## src/rtl/uart_sched_pkg.sv

```systemverilog
// Shared types and constants for the UART transmit scheduler: FSM states,
// baud selection codes and default timing parameters.
package uart_sched_pkg;

    typedef enum logic [1:0] {
        IDLE      = 2'd0,
        LOAD      = 2'd1,
        WAIT_DONE = 2'd2,
        GAP       = 2'd3
    } sched_state_t;

    localparam logic [2:0] BAUD_9600   = 3'd0;
    localparam logic [2:0] BAUD_19200  = 3'd1;
    localparam logic [2:0] BAUD_38400  = 3'd2;
    localparam logic [2:0] BAUD_57600  = 3'd3;
    localparam logic [2:0] BAUD_115200 = 3'd4;

    localparam int GAP_CYCLES_DEF = 16;
    localparam int TIMEOUT_DEF    = 70000;

    // Counter width that can hold 0..n-1, never narrower than one bit.
    function automatic int cnt_width(input int n);
        return (n < 2) ? 1 : $clog2(n);
    endfunction

endpackage

```

## src/rtl/uart_tx_scheduler_rr_arbiter.sv

```systemverilog
// Combinational round-robin arbiter: grants the first request found searching
// upward from (ptr+1) with wrap. Shared by the peripheral schedulers.
module rr_arbiter #(
    parameter int N_REQ = 4,
    parameter int IDX_W = (N_REQ > 1) ? $clog2(N_REQ) : 1
) (
    input  logic [N_REQ-1:0] req,
    input  logic [IDX_W-1:0] ptr,
    output logic [N_REQ-1:0] gnt,
    output logic [IDX_W-1:0] gnt_idx,
    output logic             any
);

    logic found;
    int   j;

    always_comb begin
        gnt     = '0;
        gnt_idx = '0;
        any     = |req;
        found   = 1'b0;
        j       = 0;
        for (int k = 1; k <= N_REQ; k++) begin
            j = (int'(ptr) + k) % N_REQ;
            if (!found && req[IDX_W'(j)]) begin
                found             = 1'b1;
                gnt[IDX_W'(j)]    = 1'b1;
                gnt_idx           = IDX_W'(j);
            end
        end
    end

endmodule

```

## src/rtl/uart_tx_scheduler.sv

```systemverilog
// Shares one UART byte transmitter between N_REQ producers: round-robin accept,
// one-cycle send pulse, wait for completion with watchdog, then an idle gap.
module uart_tx_scheduler
    import uart_sched_pkg::*;
#(
    parameter int N_REQ      = 4,
    parameter int GAP_CYCLES = GAP_CYCLES_DEF,
    parameter int TIMEOUT    = TIMEOUT_DEF
) (
    input  logic               clk,
    input  logic               n_reset,
    input  logic [N_REQ-1:0]   req_valid,
    input  logic [8*N_REQ-1:0] req_data,
    output logic [N_REQ-1:0]   req_ready,
    input  logic [2:0]         baud_sel,
    output logic [7:0]         tx_data,
    output logic               tx_send_go,
    output logic [2:0]         tx_baud_set,
    input  logic               tx_done,
    output logic               busy,
    output logic [2:0]         grant_id,
    output logic               timeout_err
);

    localparam int IDX_W = (N_REQ > 1) ? $clog2(N_REQ) : 1;
    localparam int TMO_W = cnt_width(TIMEOUT);
    localparam int GAP_W = cnt_width(GAP_CYCLES + 1);
    localparam logic [TMO_W-1:0] TMO_LAST = TMO_W'(TIMEOUT - 1);
    localparam logic [GAP_W-1:0] GAP_LAST = GAP_W'((GAP_CYCLES > 0) ? GAP_CYCLES - 1 : 0);

    sched_state_t     state;
    logic [IDX_W-1:0] ptr;
    logic [TMO_W-1:0] tmo_cnt;
    logic [GAP_W-1:0] gap_cnt;
    logic [N_REQ-1:0] gnt;
    logic [IDX_W-1:0] gnt_idx;
    logic             any;

    rr_arbiter #(.N_REQ(N_REQ), .IDX_W(IDX_W)) u_arb (
        .req     (req_valid),
        .ptr     (ptr),
        .gnt     (gnt),
        .gnt_idx (gnt_idx),
        .any     (any)
    );

    always_ff @(posedge clk or negedge n_reset) begin
        if (!n_reset) begin
            state       <= IDLE;
            ptr         <= IDX_W'(N_REQ - 1);
            req_ready   <= '0;
            tx_send_go  <= 1'b0;
            tx_data     <= '0;
            tx_baud_set <= '0;
            busy        <= 1'b0;
            grant_id    <= '0;
            timeout_err <= 1'b0;
            tmo_cnt     <= '0;
            gap_cnt     <= '0;
        end else begin
            req_ready  <= '0;
            tx_send_go <= 1'b0;
            case (state)
                IDLE: if (any) begin
                    req_ready   <= gnt;
                    tx_data     <= req_data[int'(gnt_idx)*8 +: 8];
                    tx_baud_set <= baud_sel;
                    grant_id    <= 3'(gnt_idx);
                    ptr         <= gnt_idx;
                    busy        <= 1'b1;
                    state       <= LOAD;
                end
                LOAD: begin
                    tx_send_go <= 1'b1;
                    tmo_cnt    <= '0;
                    state      <= WAIT_DONE;
                end
                WAIT_DONE: begin
                    // A completion on the terminal count still counts as success.
                    if (tx_done || tmo_cnt == TMO_LAST) begin
                        timeout_err <= !tx_done;
                        gap_cnt     <= '0;
                        if (GAP_CYCLES == 0) begin
                            state <= IDLE;
                            busy  <= 1'b0;
                        end else begin
                            state <= GAP;
                        end
                    end else begin
                        tmo_cnt <= tmo_cnt + 1'b1;
                    end
                end
                GAP: begin
                    if (gap_cnt == GAP_LAST) begin
                        state <= IDLE;
                        busy  <= 1'b0;
                    end else begin
                        gap_cnt <= gap_cnt + 1'b1;
                    end
                end
                default: state <= IDLE;
            endcase
        end
    end

endmodule

```

## config.mk

```make
export PLATFORM = ihp-sg13g2
export DESIGN_NAME = uart_tx_scheduler
export DESIGN_NICKNAME = d
export VERILOG_FILES = /design/src/rtl/uart_sched_pkg.sv /design/src/rtl/uart_tx_scheduler_rr_arbiter.sv /design/src/rtl/uart_tx_scheduler.sv
export SDC_FILE = /design/constraint.sdc
export NUM_CORES = 1
export LEC_CHECK = 0
export ABC_AREA = 1
export BUFFER_PORTS_ARGS = -buffer_cell sg13g2_buf_2
export CORE_MARGIN = 25
export CORE_UTILIZATION = 55
export CTS_CLUSTER_DIAMETER = 120
export DETAILED_ROUTE_END_ITERATION = 8
export GPL_TIMING_DRIVEN = 0
export PLACE_DENSITY = 0.89
export SETUP_SLACK_MARGIN = 0.5
export SYNTH_ARGS = -nofsm -noshare
export SYNTH_HDL_FRONTEND = slang
export SYNTH_SLANG_ARGS = --single-unit
```

## constraint.sdc

```tcl
create_clock -name clk -period 2.04 [get_ports clk]
set_clock_uncertainty 0.2 [all_clocks]
set_input_delay 0.102 -clock clk [delete_from_list [all_inputs] [get_ports clk]]
set_output_delay 0.102 -clock clk [all_outputs]
set_load 0.005 [all_outputs]
```

# After elaboration in Yosys (flattened, before gate mapping)
# Index checks and enable logic that the tools add are counted.
# word_totals
ff_bits	46
latchBits	0
ramBits	0
mem_bits_ro	0
input_bits	42
output_inout_bits	21
memories	0
# classes
n_addsub	6
multipliers	0
n_div	0
magnitude_cmp	8
n_eq_ne	10
shift	1
n_mux	46
bitwise_logic	3
reduce_logical	23
# op_table
operator	count
17-bit one-hot mux with 2 select lines	1
32-bit by 6-bit indexed part select with 8-bit output	1
4-bit 2-to-1 mux	6
1-bit 2-to-1 mux	18
17-bit by 1-bit adder with 17-bit output, second input constant	1
17-bit == test, second input constant	1
17-bit 2-to-1 mux	1
2-bit by 4-bit < comparator with 1-bit output, second input constant	4
2-bit 2-to-1 mux	7
4-bit bitwise OR	3
5-bit 2-to-1 mux	2
2-bit inequality test, second input constant	5
5-bit one-hot mux with 2 select lines	1
3-bit AND reduction	3
1-bit binary-select mux with 2-bit select	4
1-bit demux with 2-bit select	4
2-bit by 1-bit >= comparator with 1-bit output, second input constant	4
2-bit one-hot mux with 4 select lines	1
1-bit logical AND	7
2-bit AND reduction	3
2-bit nonzero test	3
5-bit by 1-bit adder with 5-bit output, second input constant	1
5-bit by 4-bit == test with 1-bit output, second input constant	1
2-bit by 1-bit adder with 2-bit output, second input constant	2
8 further kinds	13

# Logic depth before layout (Yosys ltp)
# Gate-level depths: netlist (run 1).
# logic_depth
word_depth	16
mapped_depth	17
depth_no_buf	15

# Modules after synthesis
# Synthesis (run 1) repeated with hierarchy kept, for this count alone.
# unflattened
hier_cells	346
area_unflattened_um2	4813.5
# by_module_without_submodules
mod	instances	cells_each	area_per_inst_um2	seq_area_each_um2
uart_tx_scheduler	1	272	4154.9	2253.5
rr_arbiter	1	74	658.6	0.0

# Worst setup path after synthesis (run 1)
# Ideal clock, no wire load.
# synth_path
path_type	reg-to-reg
from	register ptr[1]
to	register tx_data[0]
setup_time_ns	0.119
arrival_time_ns	1.193
required_ns	1.721
path_slack_ns	0.528
stages_incl_launch_ff	18
path_cell_list	dfrbpq_1 -> inv_2 -> nor2_1 -> nor2_2 -> nor2_2 -> nor2_1 -> inv_2 -> nor2_2 -> nand2_2 -> inv_4 -> o21ai_1 -> buf_4 -> buf_16 -> nand2b_2 -> nand3_1 -> nand2_1 -> nand2_1 -> nand2_1
# synth_between
elab_chain_cells	15
# synth_lines
element	line_no	text
from (decl)	uart_tx_scheduler.sv:32	logic [IDX_W-1:0] ptr;
from (signal assigned)	uart_tx_scheduler.sv:50	ptr <= IDX_W'(N_REQ - 1);
from (signal assigned)	uart_tx_scheduler.sv:69	ptr <= gnt_idx;
2-bit by 1-bit adder with 2-bit output	uart_tx_scheduler_rr_arbiter.sv:24	j = (int'(ptr) + k) % N_REQ;
1-bit binary-select mux with 2-bit select	uart_tx_scheduler_rr_arbiter.sv:25	if (!found && req[IDX_W'(j)]) begin
1-bit 2-to-1 mux (implied by the code) (2 in a row)	uart_tx_scheduler_rr_arbiter.sv:25	
1-bit 2-to-1 mux	uart_tx_scheduler_rr_arbiter.sv:25	
1-bit logical NOT	uart_tx_scheduler_rr_arbiter.sv:25	
1-bit logical AND	uart_tx_scheduler_rr_arbiter.sv:25	
1-bit 2-to-1 mux	uart_tx_scheduler_rr_arbiter.sv:25	
1-bit logical NOT	uart_tx_scheduler_rr_arbiter.sv:25	
1-bit logical AND	uart_tx_scheduler_rr_arbiter.sv:25	
1-bit 2-to-1 mux	uart_tx_scheduler_rr_arbiter.sv:25	
1-bit logical NOT	uart_tx_scheduler_rr_arbiter.sv:25	
1-bit logical AND	uart_tx_scheduler_rr_arbiter.sv:25	
2-bit 2-to-1 mux *	uart_tx_scheduler_rr_arbiter.sv:25	
32-bit by 6-bit indexed part select with 8-bit output *	uart_tx_scheduler.sv:66	tx_data <= req_data[int'(gnt_idx)*8 +: 8];
to (signal assigned)	uart_tx_scheduler.sv:66	
to (decl)	uart_tx_scheduler.sv:16	output logic [7:0] tx_data,
# Every way passes the cells marked *; elsewhere a longest branch is shown, timed or not. The select of a mux whose other input is x is not followed.
# A chain may end at the register's enable or synchronous reset.

# Final worst setup path (run 1)
# layout_path
from	register ptr[0]
to	register req_ready[1]
# layout_between
elab_chain_cells	16
# layout_lines
element	line_no	text
branches (longest 13 deep; another with 2-bit by 4-bit < comparator with 1-bit output)	--	
4-bit 2-to-1 mux *	uart_tx_scheduler_rr_arbiter.sv:25	
4-bit 2-to-1 mux *	uart_tx_scheduler.sv:64	IDLE: if (any) begin
4-bit 2-to-1 mux *	uart_tx_scheduler.sv:63	case (state)
to (signal assigned)	uart_tx_scheduler.sv:65	req_ready <= gnt;
to (decl)	uart_tx_scheduler.sv:14	output logic [N_REQ-1:0] req_ready,
# Mark *: on every way between the ends. The select of a mux whose other input is x is not followed.

==> reports/qor.tcl, run 1 <==
set qor(ys_seq_elements) 44
set qor(insertion_delay_ps) 240
set qor(wl_metal2_um) 7100
set qor(overflow) 0
set qor(cp_slowest_stage_delay_ps) 200
set qor(fin_hold_ws_ps) 24.6
set qor(drv_fanout) 0
set qor(metal4_wire_len_um) 1350
set qor(final_cells) 509
set qor(powerDensity_nw_per_um2) 654
set qor(yosys_warnings) 1
set qor(worst_slew_margin_rel_pct) 89.6
set qor(finalCritPeriodShare_pct) 95.2
set qor(tritoncts_num_sinks) 44
set qor(cts-htree-levels) 3
set qor(final_period_minus_worst_setup_slack_ps) 1940
set qor(grt_setup_unrepaired) {true}
set qor(synthesis.instances) 336
set qor(slew_of_the_pin_with_the_lowest_slew_margin_ps) 260
set qor(cts.root.buffer_cell) {sg13g2_buf_4}
set qor(io_buffer_count) 59
set qor(fmaxAchievable_ghz) 0.515
set qor(critical_path_capture_point_type) {flop}
set qor(vdd.ir_drop.worst_mv) 6.40
set qor(critical_path_cell_by_cell) {buf_8, buf_16, o21ai_1, buf_1, nand2_2, nand2_2, nor3_2, buf_1, buf_2, buf_2, buf_1, buf_1, buf_2, buf_1, buf_1, buf_1, a221oi_1, a21oi_1}
set qor(placedCellCount) 412
set qor(crit_type) {flop to flop}
set qor(drv_cap) 0
set qor(first_global_vias) 2776
set qor(final_core_util_pct) 82.0
set qor(hp-start) {req_data[24]}
set qor(syn_area_sq_um) 4760
set qor(final_max_slew_viol_count) 0
set qor(crit_slowest_cell) {sg13g2_dfrbpq_2}
set qor(cts_tree) {done}
set qor(grt.total_usage_pct) 8.71
set qor(worst_ep_arrival_time_ps) 1850
set qor(synth_mux_area_share_pct) 1.14
set qor(antenna_found_initial) 0
set qor(synth_simple_gate_area_share_pct) 35.1
set qor(synth_compound_gate_area_share_pct) 7.88
set qor(critical_path.startpoint_type) {flop}
set qor(yosys.cell_types.count) 33
set qor(ys_top_cells_by_area) {sg13g2_dfrbpq_1 (45%), sg13g2_nand2_1 (8.2%), sg13g2_nor2_1 (6.9%)}
set qor(start_util_pct) 57.0
set qor(postLayoutSetupSlackWorst_ps) 98.1
set qor(dieArea_sq_um) 20500
set qor(drc) 0
set qor(yosysMostFrequentCell) {sg13g2_nand2_1}
set qor(cts_buffer_depth) 2
set qor(holdCritPathClass) {primary input to flop}
set qor(minimum_setup_slack_among_reg_to_reg_paths_ps) 100
set qor(critical_path_required_ps) 1950
set qor(first_iter_violations) 320
set qor(post_synth_top_area_cell) {sg13g2_dfrbpq_1}
set qor(fillers) 274
set qor(globalplace.congestion) 0.563
set qor(routed_via_density) 5.84
set qor(status) {completed}
set qor(vias) 2973
set qor(timing.hold.worst_endpoint) {tx_data[0]}
set qor(routed_wirelength_um) 13300
set qor(maximum_number_of_pins_on_one_net_before_global_route_repair) 9
set qor(post-synth-top-area-fraction_pct) 45.3
set qor(dp_worst_setup_slack_ps) -91.7
set qor(chipWidth_um) 143
set qor(worst_hold_path_cells) 6
set qor(metal3_wirelength_um) 4880
set qor(yosys_most_used_dff) {sg13g2_dfrbpq_1}
set qor(wire_per_inst_um) 26.2
set qor(parity_gate_share_of_the_synthesized_area_counting_xor_and_xnor_cells_pct) 0.305
set qor(r2r_cells) 18
set qor(detail_route.first_pass.iterations) 4
set qor(io_pins) 63
set qor(number_of_hold_violations_in_the_final_report) 0
set qor(worstReg2RegEnd) {req_ready[1]}
set qor(tap_cells) 0
set qor(floorplan.die.height_um) 143
set qor(worst_r2r_startpoint) {ptr[0]}
set qor(worst-path-max-fanout) 8
set qor(row_count) 24
set qor(drt.antenna.violating_nets) 0
set qor(cp_common_cell) {sg13g2_buf_1}
set qor(final_number_of_setup_violating_endpoints) 0
set qor(clkSlewWorstSetupHoldPaths_ps) 50
set qor(synth_seq_area_share_pct) 45.3
set qor(flow.area_growth_from_synthesis_pct) 44.0
set qor(leakagePower_uw) 0.167
set qor(highest_layer) {Metal4}
set qor(finalNetCount) 549
set qor(antenna_cells) 0
set qor(postSynthAreaPerCell_sq_um) 14.2
set qor(drive_gt1_share_pct) 33.6
set qor(floorplan.core_area_sq_um) 8360
set qor(cts-buffers-inserted) 9
set qor(setup-tns-final_ps) 0
set qor(synth.top_cells.by_count) {sg13g2_nand2_1 (54), sg13g2_nor2_1 (45), sg13g2_dfrbpq_1 (44)}
set qor(combinational_family_with_the_most_area_after_synthesis) {simple AND/OR/NAND/NOR gates}
set qor(grt_first_pass_wirelength_um) 19000
set qor(hpwlAfterDp_um) 7570
==> layout make-up <==
cell class              count  area [sq um]  area share, %
plain buffers              11           203           2.96
clock buffers               9           131           1.91
clock inverters             4          21.8          0.318
inverters                  48           298           4.34
multi-input cells         232          2260           32.9
flip-flops and latches     44          2170           31.6
tie cells                   3          21.8          0.318
repair buffers            158          1760           25.6
==> worst max path at each step <==
stage | cells after the start | to | startpoint
after floorplan | 17 | tx_data[0] | ptr[1]
after global placement | 17 | tx_data[5] | ptr[1]
after detailed placement | 16 | tx_data[0] | ptr[0]
after CTS | 17 | req_ready[1] | ptr[0]
after global routing | 19 | req_ready[1] | ptr[0]
final | 18 | req_ready[1] | ptr[0]
==> placed cells by master, fill, tap and decap left out, drive strengths merged <==
cell	n
nor2b	5
a22oi	5
mux2	3
nor3	18
inv	52
nor2	52
nand2	62
a221oi	2
nand4	2
nand3	24
and3	1
xnor2	1
dlygate4sd3	30
nand3b	1
buf	148
a21oi	11
a21o	3
and2	1
nor4	4
o21ai	17
dfrbpq	44
tielo	3
nand2b	20
==> logic make-up after synthesis <==
group,count (synthesis)
multiplexers,3
other,1
AND/OR/NAND/NOR,190
flip-flops,44
buffers and inverters,59
XOR/XNOR,1
AO/OA/AOI/OAI,38
==> power by group <==
part	switching [uW]	internal, uW	total [uW]
Combinational	1190	1270	2460
Sequential	116	1540	1660
Clock	197	168	365
==> stage by stage <==
stage / instance area [sq um] / power [uW]
3_5_place_dp: 5420 / 3210
4_1_cts: 6520 / 4130
2_1_floorplan: 4780 / 2760
3_3_place_gp: 5310 / 3090
6_report: 6860 / 4480
5_1_grt: 6860 / 4720
==> per-layer routing <==
layer,track usage [%],vias to the layer above
Metal1,-,1451
Metal2,24.2,1330
Metal3,11.4,192
Metal4,0.836,0
Metal5,0,-
==> what timing repair did <==
action                                  4_1_cts  5_1_grt
gates resized for setup                      29       49
hold buffers                                 30        0
endpoints found under the hold margin        14        0
endpoints found under the setup margin       16       33
pin swaps                                    12       21
setup buffers                                32       22
cloned                                        0        0
==> worst max-delay path, delay by kind of cell (launching register included) <==
kind / cells / cell delay (ps)
AO/OA/AOI/OAI: 3 / 350
AND/OR/NAND/NOR: 3 / 180
flip-flops: 1 / 200
buffers and inverters: 12 / 900
==> state kept, by name, indices dropped and copies added, names as in the netlist <==
register	cells
timeout_err	1
ptr	2
gap_cnt	5
req_ready	2
tx_baud_set	3
state	2
busy	1
tmo_cnt	17
grant_id	2
tx_data	8
tx_send_go	1
Note: power is estimated with default switching activity, not from simulation.
==> inputs of run 2 (changes only) <==
Settings changed: CAP_MARGIN set to 0, CORE_ASPECT_RATIO set to 0.8.
==> run 2 against run 1 <==
Effect of this change:
- the flow now finishes with violations (negative setup slack)
- sequential power about the same
- sequential cell count did not move
- design area rose by 2.8%
- combinational power grew 8.1%
- utilization is 4.0 points higher
- maximum frequency fell by 5.5%
- final cell count grew 5.1%
- critical endpoint unchanged
- clock-buffer cell count did not move
- clock power increased by 2%
- worst setup slack lost 110 ps
- worst hold slack better by 9.9 ps
- power up 4.6%
==> reports/qor.tcl, run 2 (synthesis results as in run 1) <==
set qor(status) {finished, violations left}
set qor(failed_checks) {negative setup slack}
set qor(cp_common_cell) {sg13g2_buf_1}
set qor(final_number_of_setup_violating_endpoints) 1 ;# +1
set qor(clkSlewWorstSetupHoldPaths_ps) 50 ;# about the same
set qor(worst_ep_arrival_time_ps) 1960 ;# +110 ps
set qor(maximum_number_of_pins_on_one_net_before_global_route_repair) 9 ;# unchanged
set qor(cp_slowest_stage_delay_ps) 200 ;# about the same
set qor(critical_path.startpoint_type) {flop}
set qor(cts_tree) {done}
set qor(fmaxAchievable_ghz) 0.487 ;# -5.5%
set qor(reg.largest.list) {tmo_cnt (17), tx_data (8), gap_cnt (5)}
set qor(cts-buffers-inserted) 9 ;# unchanged
set qor(antenna_cells) 0 ;# unchanged
set qor(drive_gt1_share_pct) 35.1 ;# +1.5 points
set qor(grt_setup_unrepaired) {true}
set qor(floorplan.die.height_um) 133 ;# -6.9%
set qor(overflow) 0 ;# unchanged
set qor(tritoncts_num_sinks) 44 ;# unchanged
set qor(final_cells) 535 ;# +5.1%
set qor(cts.root.buffer_cell) {sg13g2_buf_4}
set qor(dieArea_sq_um) 20500 ;# +0.29%
set qor(critical_path_cell_by_cell) {buf_8, buf_16, o21ai_1, nand2_2, nand2_2, nor3_2, buf_1, buf_2, buf_2, buf_1, buf_1, buf_1, buf_1, buf_1, buf_1, buf_2, a221oi_1, a21oi_1}
set qor(routed_wirelength_um) 16400 ;# +23%
set qor(critical_path_capture_point_type) {flop}
set qor(grt.total_usage_pct) 8.93 ;# +0.22 points
set qor(tap_cells) 0 ;# unchanged
set qor(placedCellCount) 412 ;# unchanged
set qor(powerDensity_nw_per_um2) 665 ;# +1.8%
set qor(layout.cells.most_common) {sg13g2_buf_1}
set qor(routed_via_density) 6.40 ;# +9.6%
set qor(insertion_delay_ps) 240 ;# about the same
set qor(drc) 0 ;# unchanged
set qor(drv_fanout) 0 ;# unchanged
set qor(dp_worst_setup_slack_ps) -112 ;# -19.9 ps
set qor(largest_register_ff_count) 17 ;# unchanged
set qor(number_of_hold_violations_in_the_final_report) 0 ;# unchanged
set qor(vias) 3425 ;# +15%
set qor(critical_path_required_ps) 1950 ;# about the same
set qor(antenna_found_initial) 0 ;# unchanged
set qor(worstReg2RegEnd) {req_ready[1]}
set qor(critPathLaunch) {ptr[0]}
set qor(io_pins) 63 ;# unchanged
set qor(finalNetCount) 575 ;# +4.7%
set qor(mostFrequentLayoutCells) {sg13g2_buf_1 (86), sg13g2_buf_2 (72), sg13g2_nand2_1 (41)}
set qor(chipWidth_um) 154 ;# +7.7%
set qor(worst-path-max-fanout) 8 ;# unchanged
set qor(postLayoutSetupSlackWorst_ps) -14.6 ;# -113 ps
set qor(drt.antenna.violating_nets) 0 ;# unchanged
set qor(critical_path_endpoint) {req_ready[1]}
set qor(grt_first_pass_wirelength_um) 20400 ;# +7.4%
set qor(wire_per_inst_um) 30.6 ;# +17%
set qor(globalplace.congestion) 0.501 ;# -11%
set qor(holdCritPathClass) {primary input to flop}
set qor(start_util_pct) 58.1 ;# +1.2 points
set qor(multi_input_area_sq_um) 2300 ;# +2.0%
set qor(worst_r2r_startpoint) {ptr[0]}
set qor(seqCellArea_sq_um) 2170 ;# +0.17%
set qor(slew_of_the_pin_with_the_lowest_slew_margin_ps) 246 ;# -14.2 ps
set qor(vdd.ir_drop.worst_mv) 8.42 ;# +32%
set qor(io_buffer_count) 59 ;# unchanged
set qor(first_iter_violations) 434 ;# +36%
set qor(crit_slowest_cell) {sg13g2_dfrbpq_2}
set qor(final_period_minus_worst_setup_slack_ps) 2050 ;# +113 ps
set qor(regMostFlops) {tmo_cnt}
set qor(fillers) 236 ;# -14%
set qor(flow.area_growth_from_synthesis_pct) 48.0
set qor(worst_slew_margin_rel_pct) 90.2 ;# +0.57 points
set qor(crit_type) {flop to flop}
set qor(cts_buffer_depth) 2 ;# unchanged
set qor(finalCritPeriodShare_pct) 101 ;# +5.5 points
set qor(minimum_setup_slack_among_reg_to_reg_paths_ps) -10 ;# -110 ps
set qor(row_count) 21 ;# -13%
set qor(cts-htree-levels) 3 ;# unchanged
set qor(first_global_vias) 2880 ;# +3.7%
set qor(hpwlAfterDp_um) 8120 ;# +7.2%
set qor(r2r_cells) 18 ;# unchanged
set qor(final_max_slew_viol_count) 0 ;# unchanged
set qor(drv_cap) 0 ;# unchanged
set qor(detail_route.first_pass.iterations) 5 ;# +1
set qor(leakagePower_uw) 0.147 ;# -12%
set qor(floorplan.core_area_sq_um) 8190 ;# -2.0%
==> run 2: stage by stage <==
| step | power (uW) | instance area (sq um) | hold slack (ps) | setup TNS (ps) | utilization (%) |
|---|---|---|---|---|---|
| after floorplan | 2760 | 4780 | -16.6 | 0 | - |
| after global placement | 3100 | 5310 | 59.3 | 0 | 64.9 |
| after detailed placement | 3220 | 5420 | 53.0 | -366 | 66.2 |
| after CTS | 4150 | 6600 | 1.69 | 0 | 80.6 |
| after global routing | 4890 | 7050 | 8.39 | -320 | 86.0 |
| final | 4690 | 7050 | 34.5 | -14.6 | 86.0 |
==> run 2: worst min path at each step <==
stage | depth (start not counted) | startpoint | endpoint
finish | 6 | req_data[30] | tx_data[6]
detailed placement | 2 | tx_done | timeout_err
CTS | 6 | req_data[2] | tx_data[2]
global route | 6 | req_data[18] | tx_data[2]
floorplan | 1 | tx_done | timeout_err
global placement | 2 | tx_done | timeout_err
==> run 2: final cells by class <==
type                       instances  area share [%]
multi-input combinational        232            32.7
sequential                        44            30.8
timing repair buffer             184            26.9
inverter                          48            4.25
buffer                            11            2.88
clock buffer                       9            1.85
clock inverter                     4           0.309
tie                                3           0.309
==> run 2: worst max-delay path, delay by kind of cell, from the launching register on <==
| kind | cells | cell delay (ps) |
|---|---|---|
| DFF | 1 | 200 |
| AOI/OAI and AO/OA | 3 | 460 |
| buffers and inverters | 12 | 870 |
| and+or+nand+nor | 3 | 190 |
==> run 2: per-layer routing <==
metal   global-route usage, %  vias up  routed length (um)
Metal4                  0.894        6                2150
Metal1                      -     1506                   -
Metal5                      0        -                  41
Metal3                   10.6      330                5690
Metal2                   26.3     1583                8480
==> run 2: power breakdown <==
group	internal (uW)	switching (uW)	total [uW]
Combinational	1320	1340	2660
Clock	168	205	373
Sequential	1540	120	1660
Total	3030	1660	4690
==> run 2: repair_timing <==
item | 4_1_cts | 5_1_grt
setup buffers | 62 | 28
hold endpoints to repair | 10 | 0
setup endpoints to repair | 21 | 33
gates cloned | 0 | 0
pin swaps | 24 | 35
hold buffers | 20 | 0
resized for setup | 34 | 56
==> inputs of run 3 (changes only) <==
Settings changed: HOLD_SLACK_MARGIN set to 0.1.
==> run 3 against run 2 <==
Effect of this change:
- the run still ends with negative setup slack unresolved
- non-clock buffer count up 32
- worst hold slack better by 89 ps
- die area unchanged
- first-iteration DRC count grew 4.1%
- sequential share of layout area shrank 2.3 points
- power grew 5.6%
- sequential cell count unchanged
- final cell count up 6.0%
- critical path depth grew 2
- register-to-register slack got worse by 70 ps
- clock power is 8.6% higher
- worst setup slack got worse by 69 ps
==> reports/qor.tcl, run 3 (synthesis results as in run 1) <==
set qor(status) {finished, violations left}
set qor(failed_checks) {negative setup slack}
set qor(antenna_found_initial) 0 ;# unchanged
set qor(cts-buffers-inserted) 9 ;# unchanged
set qor(routed_via_density) 7.00 ;# +9.4%
set qor(crit_type) {flop to flop}
set qor(final_cells) 567 ;# +6.0%
set qor(vias) 3970 ;# +16%
set qor(holdCritPathClass) {flop to flop}
set qor(grt.total_usage_pct) 10.9 ;# +1.9 points
set qor(cts_buffer_depth) 2 ;# unchanged
set qor(drv_cap) 0 ;# unchanged
set qor(floorplan.die.height_um) 133 ;# unchanged
set qor(minimum_setup_slack_among_reg_to_reg_paths_ps) -80 ;# -70 ps
set qor(p_sw_uw) 1860 ;# +12%
set qor(grt_first_pass_wirelength_um) 24500 ;# +20%
set qor(tritoncts_num_sinks) 44 ;# unchanged
set qor(worst_path_dominant_cell_family) {buffers and inverters}
set qor(slew_of_the_pin_with_the_lowest_slew_margin_ps) 327 ;# +81.4 ps
set qor(cp_common_cell) {sg13g2_buf_1}
set qor(first_iter_violations) 452 ;# +4.1%
set qor(crit_slowest_cell) {sg13g2_dfrbpq_2}
set qor(overflow) 0 ;# unchanged
set qor(worst-path-max-fanout) 8 ;# unchanged
set qor(postLayoutSetupSlackWorst_ps) -83.3 ;# -68.7 ps
set qor(critical_path.startpoint_type) {flop}
set qor(leakagePower_uw) 0.127 ;# -14%
set qor(routed_wirelength_um) 20800 ;# +27%
set qor(hpwlAfterDp_um) 8120 ;# unchanged
set qor(r2r_cells) 20 ;# +2
set qor(number_of_hold_violations_in_the_final_report) 0 ;# unchanged
set qor(worst_slew_margin_rel_pct) 86.9 ;# -3.2 points
set qor(fmaxAchievable_ghz) 0.471 ;# -3.2%
set qor(final_max_slew_viol_count) 0 ;# unchanged
set qor(critical_path_required_ps) 1950 ;# about the same
set qor(drv_fanout) 0 ;# unchanged
set qor(final_number_of_setup_violating_endpoints) 3 ;# +2
set qor(detail_route.first_pass.iterations) 5 ;# unchanged
set qor(cts_tree) {done}
set qor(finalCritPeriodShare_pct) 104 ;# +3.4 points
set qor(worst_r2r_startpoint) {ptr[0]}
set qor(chipWidth_um) 154 ;# unchanged
set qor(largest_register_ff_count) 17 ;# unchanged
set qor(setup-tns-final_ps) -163 ;# -148 ps
set qor(clkSlewWorstSetupHoldPaths_ps) 60 ;# about the same
set qor(drive_gt1_share_pct) 37.7 ;# +2.6 points
set qor(worst_hold_path_cells) 2 ;# -4
set qor(timing.hold.worst_endpoint) {tx_data[0]}
set qor(floorplan.core_area_sq_um) 8190 ;# unchanged
set qor(worst_ep_arrival_time_ps) 2030 ;# +70 ps
set qor(regMostFlops) {tmo_cnt}
set qor(grt_setup_unrepaired) {true}
set qor(antenna_cells) 0 ;# unchanged
set qor(tap_cells) 0 ;# unchanged
set qor(cts.root.buffer_cell) {sg13g2_buf_4}
set qor(insertion_delay_ps) 240 ;# about the same
set qor(start_util_pct) 58.1 ;# unchanged
set qor(drt.antenna.violating_nets) 0 ;# unchanged
set qor(cts-htree-levels) 3 ;# unchanged
set qor(worstReg2RegEnd) {req_ready[1]}
set qor(reg.largest.list) {tmo_cnt (17), tx_data (8), gap_cnt (5)}
set qor(clock_power_share_pct) 8.2 ;# +0.2 points
set qor(hp-start) {tx_data[0]}
set qor(drc) 0 ;# unchanged
set qor(part_of_the_total_power_dissipated_in_sequential_elements_pct) 34.0 ;# -1.4 points
set qor(dp_worst_setup_slack_ps) -112 ;# unchanged
set qor(globalplace.congestion) 0.501 ;# unchanged
set qor(flow.area_growth_from_synthesis_pct) 60.2
set qor(wire_per_inst_um) 36.8 ;# +20%
set qor(cp_slowest_stage_delay_ps) 220 ;# +20 ps
set qor(powerDensity_nw_per_um2) 649 ;# -2.5%
set qor(io_buffer_count) 59 ;# unchanged
set qor(dieArea_sq_um) 20500 ;# unchanged
set qor(fin_hold_ws_ps) 124 ;# +89.4 ps
set qor(finalNetCount) 607 ;# +5.6%
set qor(final_core_util_pct) 93.1 ;# +7.1 points
set qor(vdd.ir_drop.worst_mv) 8.10 ;# -3.8%
set qor(placedCellCount) 412 ;# unchanged
set qor(final_period_minus_worst_setup_slack_ps) 2120 ;# +68.7 ps
set qor(io_pins) 63 ;# unchanged
set qor(pwr-share-comb_pct) 57.8 ;# +1.2 points
set qor(row_count) 21 ;# unchanged
set qor(critical_path_capture_point_type) {flop}
set qor(first_global_vias) 3227 ;# +12%
set qor(maximum_number_of_pins_on_one_net_before_global_route_repair) 9 ;# unchanged
set qor(power.internal_uw) 3090 ;# +2.2%
set qor(critical_path_cell_by_cell) {buf_8, buf_16, buf_2, nand2_2, buf_1, buf_2, buf_8, buf_8, buf_1, buf_1, buf_1, buf_1, buf_1, buf_2, buf_2, buf_1, buf_2, nor2_1, a221oi_1, a21oi_1}
set qor(sw_frac_of_total_pct) 37.5 ;# +2.1 points
set qor(worst-path-buf-inv) 16 ;# +4
set qor(mostFrequentLayoutCells) {sg13g2_buf_1 (81), sg13g2_buf_2 (81), sg13g2_nand2_1 (44)}
## run 3: cell count changes in the layout (fill, tap and decap cells not counted), moves of 3 or more
cell,before,now
sg13g2_nand2_1,41,44
sg13g2_nand2_2,21,18
sg13g2_nor2_1,30,23
sg13g2_buf_1,86,81
sg13g2_buf_2,72,81
sg13g2_nor2_2,22,29
sg13g2_dlygate4sd3_1,20,43
## run 3: worst min-delay path, stage by stage (launching register included)
cell and delay [ps]:
sg13g2_dfrbpq_1 190, sg13g2_nand2_1 50, sg13g2_nand2_1 50
## run 3: metal layers
metal	vias up	track usage, %	routed length (um)
Metal1	1563	-	-
Metal2	1820	30.3	8860
Metal3	561	12.3	7140
Metal4	26	3.58	4720
Metal5	-	0	119
## run 3: area by class of cell
type                       count  area [sq um]
buffer                        11           205
inverter                      48           316
tie                            3          21.8
fill                         180           564
clock inverter                 4          21.8
multi-input combinational    232          2350
clock buffer                   9           131
timing repair buffer         216          2410
sequential                    44          2180
## run 3: power by group through the flow
stage | Sequential [uW] | Combinational [uW] | Clock (uW)
floorplan | 1630 | 1130 | 0
global placement | 1640 | 1460 | 0
detailed placement | 1650 | 1570 | 0
CTS | 1640 | 2220 | 353
global route | 1690 | 3010 | 430
finish | 1680 | 2860 | 405
## run 3: what timing repair did
item | CTS | global route
setup buffers | 62 | 36
setup endpoints to repair | 21 | 41
resized for setup | 34 | 91
hold buffers | 44 | 0
cloned | 0 | 0
pin swaps | 24 | 40
endpoints found under the hold margin | 19 | 0
## run 3: per-stage QoR
stage / cell area, sq um / power (uW)
floorplan: 4780 / 2760
global placement: 5310 / 3100
detailed placement: 5420 / 3220
CTS: 6990 / 4210
global route: 7630 / 5130
finish: 7630 / 4950
## run 3: worst max-delay path by stage
stage                 from      endpoint  slack, ps  cells past startpoint
floorplan           ptr[1]    tx_data[0]        530                     17
global placement    ptr[1]    tx_data[7]        380                     13
detailed placement  ptr[0]    tx_data[3]       -110                     15
CTS                 ptr[0]  req_ready[1]        220                     18
global route        ptr[0]  req_ready[1]       -170                     18
finish              ptr[0]  req_ready[1]        -80                     20
